--- src/rtl/imm_decode_stage_if.sv ---
// Fetch->decode->execute handshake bundle for imm_decode_stage.
// The stage uses the slave modport; the producer/consumer side uses master.
interface imm_decode_stage_if #(parameter int PC_WIDTH = 32);
  logic                in_valid;
  logic                in_ready;
  logic [31:0]         in_instr;
  logic [PC_WIDTH-1:0] in_pc;
  logic                out_valid;
  logic                out_ready;
  logic [PC_WIDTH-1:0] out_pc;
  logic [31:0]         out_instr;
  logic [31:0]         out_imm;
  logic [2:0]          out_fmt;
  logic                out_illegal;

  modport master (
    output in_valid, in_instr, in_pc, out_ready,
    input  in_ready, out_valid, out_pc, out_instr, out_imm, out_fmt, out_illegal
  );

  modport slave (
    input  in_valid, in_instr, in_pc, out_ready,
    output in_ready, out_valid, out_pc, out_instr, out_imm, out_fmt, out_illegal
  );
endinterface

--- src/rtl/imm_decode_stage.sv ---
// RV32I format classify + immediate build, one registered stage with valid/ready.
// Define SKID_BUFFER_EN to add a 1-entry skid register (registered in_ready).
module imm_decode_stage #(
  parameter int PC_WIDTH = 32
) (
  input  logic              clk,
  input  logic              reset,
  input  logic              flush,
  imm_decode_stage_if.slave bus
);

  localparam logic [2:0] FMT_R = 3'd0, FMT_I = 3'd1, FMT_S = 3'd2, FMT_B = 3'd3,
                         FMT_U = 3'd4, FMT_J = 3'd5, FMT_ILL = 3'd7;

  typedef struct packed {
    logic [PC_WIDTH-1:0] pc;
    logic [31:0]         instr;
    logic [31:0]         imm;
    logic [2:0]          fmt;
    logic                illegal;
  } entry_t;

  function automatic entry_t decode(input logic [PC_WIDTH-1:0] pc, input logic [31:0] i);
    entry_t e;
    e       = '0;
    e.pc    = pc;
    e.instr = i;
    case (i[6:0])
      7'b0110111, 7'b0010111: begin
        e.fmt = FMT_U;
        e.imm = {i[31:12], 12'b0};
      end
      7'b1101111: begin
        e.fmt = FMT_J;
        e.imm = {{11{i[31]}}, i[31], i[19:12], i[20], i[30:21], 1'b0};
      end
      7'b1100011: begin
        e.fmt = FMT_B;
        e.imm = {{19{i[31]}}, i[31], i[7], i[30:25], i[11:8], 1'b0};
      end
      7'b0100011: begin
        e.fmt = FMT_S;
        e.imm = {{20{i[31]}}, i[31:25], i[11:7]};
      end
      7'b1100111, 7'b0000011, 7'b0010011, 7'b1110011, 7'b0001111: begin
        e.fmt = FMT_I;
        e.imm = {{20{i[31]}}, i[31:20]};
      end
      7'b0110011: e.fmt = FMT_R;
      default: begin
        e.fmt     = FMT_ILL;
        e.illegal = 1'b1;
      end
    endcase
    return e;
  endfunction

  entry_t out_q, dec;
  logic   out_v, accept, drain;

  assign dec    = decode(bus.in_pc, bus.in_instr);
  assign accept = bus.in_valid & bus.in_ready;
  assign drain  = out_v & bus.out_ready;

  assign bus.out_valid   = out_v;
  assign bus.out_pc      = out_q.pc;
  assign bus.out_instr   = out_q.instr;
  assign bus.out_imm     = out_q.imm;
  assign bus.out_fmt     = out_q.fmt;
  assign bus.out_illegal = out_q.illegal;

`ifdef SKID_BUFFER_EN
  entry_t skid_q;
  logic   skid_v;

  // skid_v implies out_v, so a full skid always has a stalled output ahead of it
  assign bus.in_ready = !skid_v & !flush;

  always_ff @(posedge clk) begin
    if (reset) begin
      out_v  <= 1'b0;
      out_q  <= '0;
      skid_v <= 1'b0;
      skid_q <= '0;
    end else if (flush) begin
      out_v  <= 1'b0;
      skid_v <= 1'b0;
    end else if (!out_v || drain) begin
      if (skid_v) begin
        out_q  <= skid_q;
        out_v  <= 1'b1;
        skid_v <= 1'b0;
      end else if (accept) begin
        out_q <= dec;
        out_v <= 1'b1;
      end else begin
        out_v <= 1'b0;
      end
    end else if (accept) begin
      skid_q <= dec;
      skid_v <= 1'b1;
    end
  end
`else
  assign bus.in_ready = (!out_v | bus.out_ready) & !flush;

  always_ff @(posedge clk) begin
    if (reset) begin
      out_v <= 1'b0;
      out_q <= '0;
    end else if (flush) begin
      out_v <= 1'b0;
    end else if (accept) begin
      out_q <= dec;
      out_v <= 1'b1;
    end else if (drain) begin
      out_v <= 1'b0;
    end
  end
`endif

endmodule

--- src/flat_wrapper.sv ---
// flat-port wrapper written by rule: the top's interface ports become plain ports
module imm_decode_stage_flat 
#(
  parameter int PC_WIDTH = 32
)
  (clk, reset, flush, bus_in_valid, bus_in_instr, bus_in_pc, bus_out_ready, bus_in_ready, bus_out_valid, bus_out_pc, bus_out_instr, bus_out_imm, bus_out_fmt, bus_out_illegal);
  imm_decode_stage_if #(.PC_WIDTH(PC_WIDTH)) bus_i ();
  input  logic clk;
  input  logic reset;
  input  logic flush;
  input wire logic [$bits(bus_i.in_valid)-1:0] bus_in_valid;
  input wire logic [$bits(bus_i.in_instr)-1:0] bus_in_instr;
  input wire logic [$bits(bus_i.in_pc)-1:0] bus_in_pc;
  input wire logic [$bits(bus_i.out_ready)-1:0] bus_out_ready;
  output wire logic [$bits(bus_i.in_ready)-1:0] bus_in_ready;
  output wire logic [$bits(bus_i.out_valid)-1:0] bus_out_valid;
  output wire logic [$bits(bus_i.out_pc)-1:0] bus_out_pc;
  output wire logic [$bits(bus_i.out_instr)-1:0] bus_out_instr;
  output wire logic [$bits(bus_i.out_imm)-1:0] bus_out_imm;
  output wire logic [$bits(bus_i.out_fmt)-1:0] bus_out_fmt;
  output wire logic [$bits(bus_i.out_illegal)-1:0] bus_out_illegal;
  assign bus_i.in_valid = bus_in_valid;
  assign bus_i.in_instr = bus_in_instr;
  assign bus_i.in_pc = bus_in_pc;
  assign bus_i.out_ready = bus_out_ready;
  assign bus_in_ready = bus_i.in_ready;
  assign bus_out_valid = bus_i.out_valid;
  assign bus_out_pc = bus_i.out_pc;
  assign bus_out_instr = bus_i.out_instr;
  assign bus_out_imm = bus_i.out_imm;
  assign bus_out_fmt = bus_i.out_fmt;
  assign bus_out_illegal = bus_i.out_illegal;
  imm_decode_stage #(.PC_WIDTH(PC_WIDTH)) u_core (.clk(clk), .reset(reset), .flush(flush), .bus(bus_i));
endmodule
--- config.mk ---
export PLATFORM = asap7
export DESIGN_NAME = imm_decode_stage_flat
export DESIGN_NICKNAME = d
export VERILOG_FILES = /design/src/rtl/imm_decode_stage_if.sv /design/src/rtl/imm_decode_stage.sv /design/src/flat_wrapper.sv
export SDC_FILE = /design/constraint.sdc
export NUM_CORES = 1
export LEC_CHECK = 0
export BUFFER_PORTS_ARGS = -buffer_cell BUFx2_ASAP7_75t_R
export CAP_MARGIN = 20
export CORE_ASPECT_RATIO = 1.2
export CORE_MARGIN = 1.2
export CORE_UTILIZATION = 40
export CORNER = WC
export DETAILED_ROUTE_END_ITERATION = 12
export MAX_ROUTING_LAYER = M5
export PLACE_DENSITY = 0.7
export SLEW_MARGIN = 40
export SYNTH_ARGS = -nofsm -noshare
export SYNTH_HDL_FRONTEND = slang
export SYNTH_SLANG_ARGS = --single-unit
--- constraint.sdc ---
# times in ps, capacitances in fF
create_clock -name clk -period 490 [get_ports clk]
set_clock_uncertainty 5 [all_clocks]
set_input_delay 24.5 -clock clk [delete_from_list [all_inputs] [get_ports clk]]
set_output_delay 24.5 -clock clk [all_outputs]
set_load 1 [all_outputs]
# Word level (Yosys, flattened, before mapping)
# Index checks and enable logic that the tools add are counted.
word_totals:
  ff_bits: 101
  latch_bits: 0
  mem_bits_rw: 0
  romBits: 0
  in_bits: 69
  out_inout_bits: 102
  elab_cells: 35
  mem_count: 0
op_classes:
  add_sub_neg: 0
  n_mul: 0
  n_div: 0
  n_lt_le_gt_ge: 0
  eq_ne: 11
  shifts: 0
  n_mux: 5
  n_bitwise: 5
  n_reduce_logical: 8
op_table:
  columns: ["operator", "count"]
  rows:
  - ["one-hot mux 32 bit (5 select lines)", 1]
  - ["equality test 7 bit (second input constant)", 4]
  - ["equality test 7 x 6 -> 1 bit (second input constant)", 3]
  - ["one-hot mux 3 bit (6 select lines)", 1]
  - ["equality test 7 x 5 -> 1 bit (second input constant)", 2]
  - ["OR reduction 11 bit", 1]
  - ["equality test 7 x 2 -> 1 bit (second input constant)", 1]
  - ["equality test 7 x 4 -> 1 bit (second input constant)", 1]
  - ["OR reduction 5 bit", 1]
  - ["OR reduction 2 bit", 2]
  - ["bitwise AND 1 bit", 3]
  - ["two-way mux 1 bit", 3]
  - ["logical NOT 1 bit", 2]
  - ["AND reduction 2 bit", 1]
  - ["nonzero test 2 bit", 1]
  - ["inverter 1 bit", 1]
  - ["bitwise OR 1 bit", 1]

# Logic depth before layout (Yosys ltp)
# Gate-level depths: netlist of run 1.
logic_depth:
  word_depth: 5
  mapped_depth: 7
  depth_no_buf: 5

# Least setup slack after synthesis of run 1
# Ideal clock, no wire load.
synth_timing:
  path_type: "reg2reg"
  start: "register u_core.out_v, in the netlist u_core.bus.out_valid"
  end: "register u_core.out_q, in the netlist u_core.bus.out_fmt[0]"
  setup_ps: 29.9
  t_arrival_ps: 349.9
  required_ps: 455.1
  setup_slack_ps: 105.2
  path_stages_with_launch: 7
  n_path_buf: 1
  synth_period_minus_slack_ps: 384.8
  cell_sequence: "DFFHQNx1 NOR2x1 OR3x2 BUFx4f AO21x1 OR3x1 OAI22x1"
synth_between:
  elab_chain_cells: 5
synth_lines:
  columns: ["item", "line_no", "text"]
  rows:
  - ["start, declared", "imm_decode_stage.sv:59", "logic out_v, accept, drain;"]
  - ["start signal, assigned", "imm_decode_stage.sv:109", "out_v <= 1'b0;"]
  - ["start signal, assigned", "imm_decode_stage.sv:112", "out_v <= 1'b0;"]
  - ["start signal, assigned", "imm_decode_stage.sv:115", "out_v <= 1'b1;"]
  - ["logical NOT 1 bit", "imm_decode_stage.sv:105", "assign bus.in_ready = (!out_v | bus.out_ready) & !flush;"]
  - ["bitwise OR 1 bit", "imm_decode_stage.sv:105", null]
  - ["bitwise AND 1 bit", "imm_decode_stage.sv:105", null]
  - ["bitwise AND 1 bit", "imm_decode_stage.sv:62", "assign accept = bus.in_valid & bus.in_ready;"]
  - ["AND reduction 2 bit (no source line)", null, null]
  - ["end signal, assigned", "imm_decode_stage.sv:110", "out_q <= '0;"]
  - ["end signal, assigned", "imm_decode_stage.sv:114", "out_q <= dec;"]
  - ["end, declared", "imm_decode_stage.sv:58", "entry_t out_q, dec;"]
# No other way between the ends.
# A chain may end at the register's enable or synchronous reset.

# Final worst setup path of run 1
layout_timing:
  start: "register u_core.out_v, in the netlist u_core.bus.out_valid"
  end: "register u_core.out_q, in the netlist u_core.bus.out_imm[2]"
# The elaborated chain is that of the path after synthesis.

==> impl_results.md, run 1 <==
* Result of the run: finished clean
* Worst Setup End Kind: flip-flop
* Sequential-to-total area share from yosys stat at between 40% and 50%
* Critical path fanouts, max at 27
* Count of cell types in the netlist at 25
* Global-route usage over all layers at roughly a tenth
* Setup_tns at 0 ps
* Required time at the endpoint of the critical path at 583 ps
* Detailed Routing Iterations Pass 1 at 4
* F_max at 2.34 GHz
* Global-route wire length before repair at about 2.5 mm
* Worst vdd rail ir drop at ~2.1 mV
* Series of cell instances along the critical path: NOR2x1, OR3x2, BUFx3, AO22x1, OA21x2, BUFx2
* CTS tree: done
* ANT cells at 0
* Setup-violating endpoint count in the final report at 0
* Total core area at roughly 170 um2
* Number of rows created at floorplan at 52
* Reg power frac at between 50% and 60%
* Post-synthesis instance area at 68.2 um2
* Worst hold path class: in2reg
* Total number of vias at about 5,300
* Number of H-tree branching levels at 3
* WL/cell at approximately 1.9 um
* Hold Fails Final Rpt at 0
* Power spent charging and discharging nets at about 0.00011 W
* Instance count of the mapped netlist at around 570
* Cell at the root of the clock tree: BUFx4
* Non-Filler Cell Area, Final at ~85 um2
* Crit. Startpoint: u_core.bus.out_valid
* Antenna viol nets, final at 0
* P_int at about 0.00028 W
* Worst-case headroom to the max-slew limit at around half
* FILL cells at a little under 900
* Vias/cell at 6.24
* Synth warnings at 1
* Clock buffer count from CTS at 9
* Die footprint at about 240 um2
* Capture point of the critical path: u_core.bus.out_imm[2]
* Transition at the pin with the smallest max-transition slack at 165 ps
* Clock edge transition at the registers on the reported setup and hold paths at 47 ps
* Arr. time, crit path at approximately 520 ps
* Startpoint class of the critical path: flip-flop
* Initial DRC count at 118
* Synth Register Bits at between 100 and 150
* Io pins at approximately 170
* Classification of the worst setup path: reg2reg
* Drc violations at 0
* Power Dens Cells at between 4000 and 5000 nW/um2
* Destination of the worst register-to-register timing path: u_core.bus.out_imm[2]
* Die Span X at about 14 um
* Proportion of power drawn by combinational gates at between 10% and 20%
* Half-perimeter wire length after placement at 1.15 mm
* Final worst path period need at about 430 ps
* Layout Area Growth over Synthesis at 25.2%
* Count of clock tree sinks at around 100
* Port-buffer cells at 170
* Cells on Worst Hold Path at 4
* Global placement routability congestion at a little under 0.6
* Number of nets produced by synthesis at 641
* Syn avg cell area at between 0.1 and 0.15 um2
* Worst reg-to-reg setup slack at roughly 63 ps
* Part of the power in the clock network at between 20% and 30%
* Vias in the first global route at between 5,000 and 6,000
* Static leakage at about 1100 nW
* DIE HEIGHT at about 17 um
* Overflow left after global routing at 0
* Period Utilization, post-route at between 80 and 90%
* Switching share of total power at a little over a quarter
* Number of max-cap violations at 0
* Initial cell density of the core at roughly two fifths
* Reg-to-reg critical path startpoint: u_core.bus.out_valid
* Path depth of the worst reg2reg path at 6
* Hold_ws at between 5 and 6 ps
* Largest stage delay on the critical path at a little under 100 ps
* Area of placed instances at around 77 um2
* Number of buffers between clock root and the deepest sink at 2
* # resized after CTS at 0
* Maximum number of pins on one net before global-route repair at slightly above 80
* Setup repair after global routing missed its margin: false
* Share of cells above drive strength 1 at between 50% and 60%
* Number of nets at the end of the flow at a little over 800
* Final routed wirelength across all metal layers at ~1.6 mm
* Final max-slew violation count at 0
* Insertion delay of the later-clocked pin in the worst-skew pair at between 90 and 100 ps
* Slowest cell on crit path: DFFHQNx1
-- power groups by stage --
stage | logic [W] | clock network [W] | registers (W)
CTS | 0.0000734 | 0.000112 | 0.000207
global placement | 0.0000641 | 0 | 0.000215
detailed placement | 0.0000649 | 0 | 0.000215
global route | 0.0000776 | 0.000119 | 0.000208
finish | 0.0000734 | 0.000111 | 0.000207
floorplan | 0.0000491 | 0 | 0.000215
-- layout make-up --
cell class	instances	area (um2)	area share, %
clock buffers	10	1.12	1.31
clock inverters	6	1.06	1.25
inverters	108	4.75	5.57
multi-input cells	261	26.6	31.1
flip-flops and latches	101	29.5	34.5
well taps	104	3.03	3.55
repair buffers	263	19.4	22.7
-- cells by family after synthesis --
kind of cell | count (synthesis) | synth area share [%]
flip-flops | 101 | 43.2
AO/OA/AOI/OAI | 153 | 25.0
AND/OR/NAND/NOR | 108 | 14.0
buffers and inverters | 210 | 17.9
-- synthesized netlist by cell type, drive strengths merged --
library cell / instances / share of area [%]
AND3: 23 / 2.9
NAND2: 13 / 1.7
OAI21: 3 / 0.51
OAI22: 1 / 0.21
NOR2: 5 / 0.64
DFFHQN: 101 / 43
OA22: 1 / 0.21
AOI211: 1 / 0.26
AOI21: 6 / 1.0
AO22: 7 / 1.3
AO221: 4 / 0.85
INV: 108 / 6.9
AO32: 7 / 1.2
AND4: 4 / 0.60
BUF: 102 / 11
OA211: 65 / 11
OR3: 2 / 0.28
AND2: 12 / 1.5
OR2: 49 / 6.3
AO21: 26 / 3.3
OA21: 31 / 4.6
OA222: 1 / 0.26
-- how the worst min path moves through the flow --
stage	start	end	slack (ps)
after global placement	bus_in_instr[4]	u_core.bus.out_instr[4]	70
after global routing	bus_in_instr[13]	u_core.bus.out_imm[13]	1
final	bus_in_instr[6]	u_core.bus.out_fmt[0]	6
after floorplan	bus_in_instr[4]	u_core.bus.out_instr[4]	37
after detailed placement	bus_in_instr[4]	u_core.bus.out_instr[4]	71
after CTS	bus_in_instr[7]	u_core.bus.out_instr[7]	2
-- state kept, by name, summed over array words and instances, names as in the netlist --
register,flops
u_core.bus.out_imm,32
u_core.bus.out_instr,32
u_core.bus.out_pc,32
u_core.bus.out_fmt,3
u_core.bus.out_illegal,1
u_core.bus.out_valid,1
-- per-layer routing --
layer / GRT usage, % / wire (um) / vias to the layer above / share of wire (%)
M7: - / 0 / - / 0
M6: - / 0 / 0 / 0
M5: 2.86 / 78 / 0 / 4.9
M4: 2.72 / 143 / 86 / 8.9
M3: 15.6 / 730 / 348 / 45
M2: 18.2 / 655 / 2750 / 41
M1: - / - / 2139 / -
-- per-stage QoR --
| stage | power (W) | instances | util, % | setup slack [ps] |
|---|---|---|---|---|
| after detailed placement | 0.000280 | 752 | 46.4 | 79.6 |
| after floorplan | 0.000264 | 572 | - | 105 |
| after global routing | 0.000404 | 853 | 51.4 | 51.5 |
| after CTS | 0.000393 | 850 | 51.3 | 69.5 |
| final | 0.000391 | 853 | 51.4 | 62.9 |
| after global placement | 0.000279 | 752 | 46.4 | 88.3 |
-- worst max-delay path: cells and delay by family, from the launching register on --
kind | cells | cell delay [ps]
flip-flops | 1 | 97
AND/OR/NAND/NOR | 2 | 127
buffers and inverters | 2 | 101
AO/OA/AOI/OAI | 2 | 88
-- repair_timing --
action / in CTS / in global routing
hold buffers: 82 / 3
endpoints found under the hold margin: 89 / 3
setup buffers: 0 / 0
-- cell usage in the layout (no fill, tap or decap), types with 2 or more instances in the layout --
cell / count
AO22x1: 7
AOI21x1: 6
AND2x2: 12
DFFHQNx1: 101
AND4x1: 4
OAI21x1: 3
OA21x2: 31
AO32x1: 7
AND3x1: 23
INVx3: 2
INVx1: 107
OR2x2: 49
NAND2x1: 13
BUFx4: 9
AO21x1: 26
BUFx2: 259
OA211x2: 65
NOR2x1: 5
BUFx6f: 3
AO221x1: 4
INVx5: 2
No activity file was read; power rests on OpenSTA's default activity.
==> run 2: changes to the inputs <==
--- a/config.mk
+++ b/config.mk
@@ -14,6 +14,7 @@
 export DETAILED_ROUTE_END_ITERATION = 12
 export MAX_ROUTING_LAYER = M5
 export PLACE_DENSITY = 0.7
+export REMOVE_ABC_BUFFERS = 1
 export SLEW_MARGIN = 40
 export SYNTH_ARGS = -nofsm -noshare
 export SYNTH_HDL_FRONTEND = slang
==> impl_results.md, run 2 (synthesis results as in run 1) <==
* Antenna viol nets, final at 0 (unchanged)
* Number of H-tree branching levels at 3 (unchanged)
* DIE HEIGHT at 16.7 um (unchanged)
* Worst Setup End Kind: flip-flop
* Final worst path period need at 406 ps (-20.8 ps)
* Arr. time, crit path at 498 ps (-22 ps)
* FILL cells at 802 (-7.6%)
* Number of max-cap violations at 0 (unchanged)
* Setup-violating endpoint count in the final report at 0 (unchanged)
* Port-buffer cells at 170 (unchanged)
* Drc violations at 0 (unchanged)
* Destination of the worst register-to-register timing path: u_core.bus.out_pc[18]
* Series of cell instances along the critical path: NOR2x1, OR3x2, BUFx2, OR2x2, OA211x2
* Reg-to-reg critical path startpoint: u_core.bus.out_valid
* Cell at the root of the clock tree: BUFx4
* Worst hold path class: in2reg
* Setup repair after global routing missed its margin: false
* Hold Fails Final Rpt at 0 (unchanged)
* Detailed Routing Iterations Pass 1 at 4 (unchanged)
* Share of cells above drive strength 1 at 58.8% (about the same)
* Clock edge transition at the registers on the reported setup and hold paths at 46 ps (about the same)
* Half-perimeter wire length after placement at 1.10 mm (-4.2%)
* Number of rows created at floorplan at 52 (unchanged)
* Vias/cell at 6.19 (-0.89%)
* Global-route usage over all layers at 10.2% (-0.28 points)
* WL/cell at 1.81 um (-3.8%)
* Number of buffers between clock root and the deepest sink at 2 (unchanged)
* Overflow left after global routing at 0 (unchanged)
* Startpoint class of the critical path: flip-flop
* CTS tree: done
* Initial cell density of the core at 41.1% (unchanged)
* Number of nets at the end of the flow at 814 (+0.12%)
* DRT M2 WL at 630 um (-3.8%)
* Period Utilization, post-route at 82.9% (-4.3 points)
* Path depth of the worst reg2reg path at 5 (-1)
* Worst reg-to-reg setup slack at 84 ps (+21 ps)
* Die Span X at 14.3 um (unchanged)
* F_max at 2.46 GHz (+5.1%)
* Clock buffer count from CTS at 9 (unchanged)
* Slowest cell on crit path: DFFHQNx1
* Static leakage at 1140 nW (+1.2%)
* Initial DRC count at 132 (+12%)
* Total number of vias at 5,282 (-0.77%)
* Largest stage delay on the critical path at 97 ps (about the same)
* Vias in the first global route at 5,244 (+1.9%)
* ANT cells at 0 (unchanged)
* Crit. Startpoint: u_core.bus.out_valid
* Required time at the endpoint of the critical path at 582 ps (-2 ps)
* Final routed wirelength across all metal layers at 1.55 mm (-3.7%)
* Classification of the worst setup path: reg2reg
* Count of non-filler cells in the finished layout at 854 (+0.12%)
* Worst-case headroom to the max-slew limit at 51.0% (+2.6 points)
* Insertion delay of the later-clocked pin in the worst-skew pair at 97 ps (-2 ps)
* Global-route wire length before repair at 2.46 mm (-2.2%)
* Total Power Consumption at 0.000406 W (+3.8%)
* Maximum number of pins on one net before global-route repair at 43 (-47%)
* Count of clock tree sinks at 101 (unchanged)
* Io pins at 171 (unchanged)
* Commonest cells after routing, fill and taps aside: 258 x BUFx2, 107 x INVx1, 101 x DFFHQNx1
* Instance count after placement with tap cells included at 753 (+0.13%)
* Critical path fanouts, max at 29 (+7.4%)
* Final max-slew violation count at 0 (unchanged)
* # resized after CTS at 0 (unchanged)
* Detail Route M4 WL at 104 um (-27%)
* Capture point of the critical path: u_core.bus.out_pc[18]
* M3 Wirelength at 732 um (+0.27%)
* Result of the run: finished clean
* Cells on Worst Hold Path at 4 (unchanged)
* Die footprint at 239 um2 (unchanged)
* Most common library cell in the layout ignoring fill and taps: BUFx2
* Global placement routability congestion at 0.585 (-1.9%)
* Transition at the pin with the smallest max-transition slack at 157 ps (-8.42 ps)
* Layout Area Growth over Synthesis at 25.2% (about the same)
* Total core area at 166 um2 (unchanged)
* Power Dens Cells at 4750 nW/um2 (+3.7%)
* Worst vdd rail ir drop at 1.57 mV (-26%)
* Hold_ws at 5.51 ps (-0.478 ps)
==> run 2: per-layer routing <==
layer  track usage (%)  part of all wire, %
M5                3.07                  5.2
M2                17.6                   41
M4                2.16                  6.7
M6                   -                    0
M7                   -                    0
M3                15.4                   47
==> run 2: worst max-delay path: cells and delay by family (launching register included) <==
family,cells,cell delay [ps]
simple gates,3,161
compound gates,1,54
flops,1,97
buf+inv,1,82
==> run 2: area by class of cell <==
class	count	area [um2]	area share, %
clock inverter	3	0.248	0.290
sequential	101	29.5	34.5
inverter	108	4.75	5.56
timing repair buffer	264	19.5	22.8
clock buffer	13	1.88	2.20
multi-input combinational	261	26.6	31.1
tap	104	3.03	3.55
==> run 2: report_power, final <==
group	internal [W]	total, W	switching (W)
Sequential	0.000204	0.000207	0.00000333
Combinational	0.0000402	0.0000730	0.0000319
Clock	0.0000607	0.000126	0.0000650
Total	0.000304	0.000406	0.000100
==> run 2: worst min-delay path by stage <==
stage	endpoint	start
finish	u_core.bus.out_fmt[0]	bus_in_instr[6]
global route	u_core.bus.out_imm[16]	bus_in_instr[16]
CTS	u_core.bus.out_instr[31]	bus_in_instr[31]
detailed placement	u_core.bus.out_instr[4]	bus_in_instr[4]
global placement	u_core.bus.out_instr[4]	bus_in_instr[4]
floorplan	u_core.bus.out_fmt[1]	reset
==> run 2: timing repair <==
action / 4_1_cts / 5_1_grt
hold buffers: 82 / 3
setup buffers: 0 / 0
endpoints found under the hold margin: 86 / 3
==> run 2: per-stage QoR <==
step                      setup TNS (ps)  cell area (um2)  setup slack [ps]  util, %
after floorplan                     -636             60.7             -50.5        -
after global placement                 0             77.1               100     46.4
after detailed placement               0             77.1              92.5     46.4
after CTS                              0             85.2              85.4     51.3
after global routing                   0             85.4              70.5     51.4
final                                  0             85.4              83.7     51.4
==> run 3: changes to the inputs <==
--- a/config.mk
+++ b/config.mk
@@ -5,6 +5,7 @@
 export SDC_FILE = /design/constraint.sdc
 export NUM_CORES = 1
 export LEC_CHECK = 0
+export ABC_AREA = 1
 export BUFFER_PORTS_ARGS = -buffer_cell BUFx2_ASAP7_75t_R
 export CAP_MARGIN = 20
 export CORE_ASPECT_RATIO = 1.2
==> constraint.sdc (replaced) <==
# times in ps, capacitances in fF
create_clock -name clk -period 420 [get_ports clk]
set_clock_uncertainty 5 [all_clocks]
set_input_delay 21 -clock clk [delete_from_list [all_inputs] [get_ports clk]]
set_output_delay 21 -clock clk [all_outputs]
set_load 1 [all_outputs]
==> impl_results.md, run 3 <==
* Global placement routability congestion at 0.608 (+3.9%)
* Io pins at 171 (unchanged)
* Initial cell density of the core at 41.0% (-0.082 points)
* Result of the run: finished clean
* Post-synthesis instance area at 68.4 um2 (+0.26%)
* Count of clock tree sinks at 101 (unchanged)
* Vias in the first global route at 5,768 (+10%)
* DIE HEIGHT at 16.7 um (+0.11%)
* Classification of the worst setup path: reg2reg
* Number of buffers added for setup after CTS at 0 (unchanged)
* Insertion delay of the later-clocked pin in the worst-skew pair at 96 ps (about the same)
* CTS tree: done
* ANT cells at 0 (unchanged)
* Layout Area Growth over Synthesis at 40.9%
* Cell at the root of the clock tree: BUFx4
* Global-route wire length before repair at 2.77 mm (+12%)
* Initial DRC count at 90 (-32%)
* Leading post-synthesis cells by instance count: 116 x OA21x2, 111 x INVx1, 101 x DFFHQNx1
* Synth warnings at 1 (unchanged)
* Die footprint at 240 um2 (+0.21%)
* M3 Wirelength at 879 um (+20%)
* Final routed wirelength across all metal layers at 1.78 mm (+15%)
* Number of nets at the end of the flow at 930 (+14%)
* Final worst path period need at 401 ps (-5.06 ps)
* Worst vdd rail ir drop at 1.64 mV (+4.4%)
* Number of buffers between clock root and the deepest sink at 2 (unchanged)
* Instance count of the mapped netlist at 540 (-5.6%)
* Final max-slew violation count at 0 (unchanged)
* Die Span X at 14.3 um (+0.10%)
* Fraction of registers with async set or reset after synthesis at 0% (unchanged)
* WL/cell at 1.83 um (+0.89%)
* Largest cells by area after synthesis: DFFHQNx1 43%, OA21x2 17%, AOI21x1 7.5%, INVx1 7.1%, NOR2x1 3.6%
* Most common library cell in the layout ignoring fill and taps: BUFx2
* Vias/cell at 6.00 (-3.0%)
* DRT M2 WL at 676 um (+7.3%)
* Period Utilization, post-route at 95.5% (+13 points)
* Worst hold path class: in2reg
* Global-route usage over all layers at 11.5% (+1.3 points)
* Commonest cells after routing, fill and taps aside: 340 x BUFx2, 116 x OA21x2, 109 x INVx1
* Most used standard cell by instance count after synthesis: OA21x2
* Syn avg cell area at 0.127 um2 (+6.2%)
* Synth Register Bits at 101 (unchanged)
* Setup_tns at 0 ps (unchanged)
* Detail Route M4 WL at 127 um (+22%)
* Hold Fails Final Rpt at 0 (unchanged)
* Post-place setup slack at 9.98 ps (-82.5 ps)
* Post-synthesis compound-gate area fraction at 32.1% (+7.2 points)
* Number of max-cap violations at 0 (unchanged)
* F_max at 2.49 GHz (+1.3%)
* Sequential-to-total area share from yosys stat at 43.1% (-0.11 points)
* Static leakage at 1290 nW (+14%)
* Clock buffer count from CTS at 9 (unchanged)
* Critical path fanouts, max at 34 (+17%)
* Worst Setup End Kind: flip-flop
* Largest family of logic cells by synthesized area: compound AO/OA/AOI/OAI gates
* Half-perimeter wire length after placement at 1.19 mm (+8.5%)
* Worst-case headroom to the max-slew limit at 48.1% (-3.0 points)
* Total number of vias at 5,819 (+10%)
* Area share of the leading cell type in the synthesized netlist at 43.1% (-0.11 points)
* Share of cells above drive strength 1 at 59.0% (+0.21 points)
* Detailed Routing Iterations Pass 1 at 4 (unchanged)
* Startpoint class of the critical path: flip-flop
* Number of rows created at floorplan at 52 (unchanged)
* Count of cell types in the netlist at 29 (+16%)
* Primary flip-flop cell chosen by synthesis mapping: DFFHQNx1
* Worst Setup Slack, final at 18.8 ps (-64.9 ps)
* Xor/xnor cell area share of the yosys netlist at 0% (unchanged)
* Cell taking the most area after synthesis: DFFHQNx1
* Setup-violating endpoint count in the final report at 0 (unchanged)
* Drc violations at 0 (unchanged)
* Power Dens Cells at 5100 nW/um2 (+7.5%)
* Port-buffer cells at 170 (unchanged)
* Post-synthesis share of cell area spent on full adders, half adders and majority gates at 0% (unchanged)
* Arr. time, crit path at 475 ps (-23 ps)
* Clock edge transition at the registers on the reported setup and hold paths at 43 ps (-3 ps)
* Antenna viol nets, final at 0 (unchanged)
* Required time at the endpoint of the critical path at 493 ps (-88 ps)
* Setup repair after global routing missed its margin: false
* Overflow left after global routing at 0 (unchanged)
* Total Power Consumption at 0.000492 W (+21%)
* Transition at the pin with the smallest max-transition slack at 166 ps (+9.45 ps)
* Number of H-tree branching levels at 3 (unchanged)
* Total core area at 167 um2 (+0.46%)
* Maximum number of pins on one net before global-route repair at 50 (+16%)
* Area fraction in and, or, nand and nor cells after synthesis at 12.3% (-1.7 points)
run 3: cell types whose count changed after synthesis, sizes merged, moves of 9 or more:
| cell | previous run | this run |
|---|---|---|
| OA211 | 65 | 1 |
| OR2 | 49 | 0 |
| BUF | 102 | 38 |
| AND3 | 23 | 2 |
| AO21 | 26 | 11 |
| AOI21 | 6 | 44 |
| NOR2 | 5 | 30 |
| OA21 | 31 | 116 |
| AOI22 | 0 | 16 |
| OAI21 | 3 | 12 |
| NAND2 | 13 | 27 |
| INV | 108 | 117 |
run 3: area by class of cell:
| class | count | area, um2 |
|---|---|---|
| clock buffers | 15 | 2.03 |
| clock inverters | 1 | 0.0729 |
| fillers | 826 | 70.4 |
| inverters | 117 | 5.38 |
| multi-input cells | 284 | 30.4 |
| flip-flops and latches | 101 | 29.5 |
| well taps | 104 | 3.03 |
| repair buffers | 348 | 26.0 |
run 3: cells by family after synthesis:
| logic type | Yosys count |
|---|---|
| AND/OR/NAND/NOR | 83 |
| buffers and inverters | 155 |
| AO/OA/AOI/OAI | 201 |
| flip-flops | 101 |
run 3: timing repair:
| item | in CTS | in global routing |
|---|---|---|
| hold buffers | 147 | 16 |
| endpoints found under the hold margin | 96 | 19 |
| resized for setup | 1 | 3 |
| setup endpoints to repair | 1 | 34 |
run 3: worst max-delay path, stage by stage (launching register included):
cell,delay [ps]
DFFHQNx1,103
OAI21x1,43
NOR2x2,41
INVx4,42
BUFx6f,59
OA21x2,49
BUFx2,26
run 3: per-layer routing:
| layer | up-vias | GRT usage, % | share of wire (%) |
|---|---|---|---|
| M7 | - | - | 0 |
| M5 | 0 | 3.53 | 5.1 |
| M1 | 2341 | - | - |
| M6 | 0 | - | 0 |
| M2 | 3041 | 19.0 | 38 |
| M4 | 101 | 2.42 | 7.2 |
| M3 | 336 | 18.2 | 50 |
run 3: where the power goes:
part	internal, W	leakage (nW)	total, W	switching, W
clock	0.0000722	38.1	0.000145	0.0000727
sequential	0.000237	270	0.000241	0.00000419
combinational	0.0000566	981	0.000105	0.0000478
total	0.000366	1290	0.000492	0.000125
run 3: final timing paths:
check	cells past startpoint	start	slack (ps)	end
worst max register to register	6	u_core.bus.out_valid	19	u_core.bus.out_pc[4]
worst min register to register	2	u_core.bus.out_imm[16]	94	u_core.bus.out_imm[16]
worst max-delay path	6	u_core.bus.out_valid	19	u_core.bus.out_pc[4]
worst min-delay path	4	bus_in_instr[1]	7	u_core.bus.out_instr[1]
run 3: metrics by stage:
stage	cells	hold slack, ps	utilization, %	instance area [um2]
floorplan	502	7.32	-	65.1
global placement	789	53.2	49.2	82.0
detailed placement	791	54.2	49.3	82.2
CTS	954	0.0405	57.0	95.1
global route	970	0.00439	57.8	96.4
finish	970	7.16	57.8	96.4
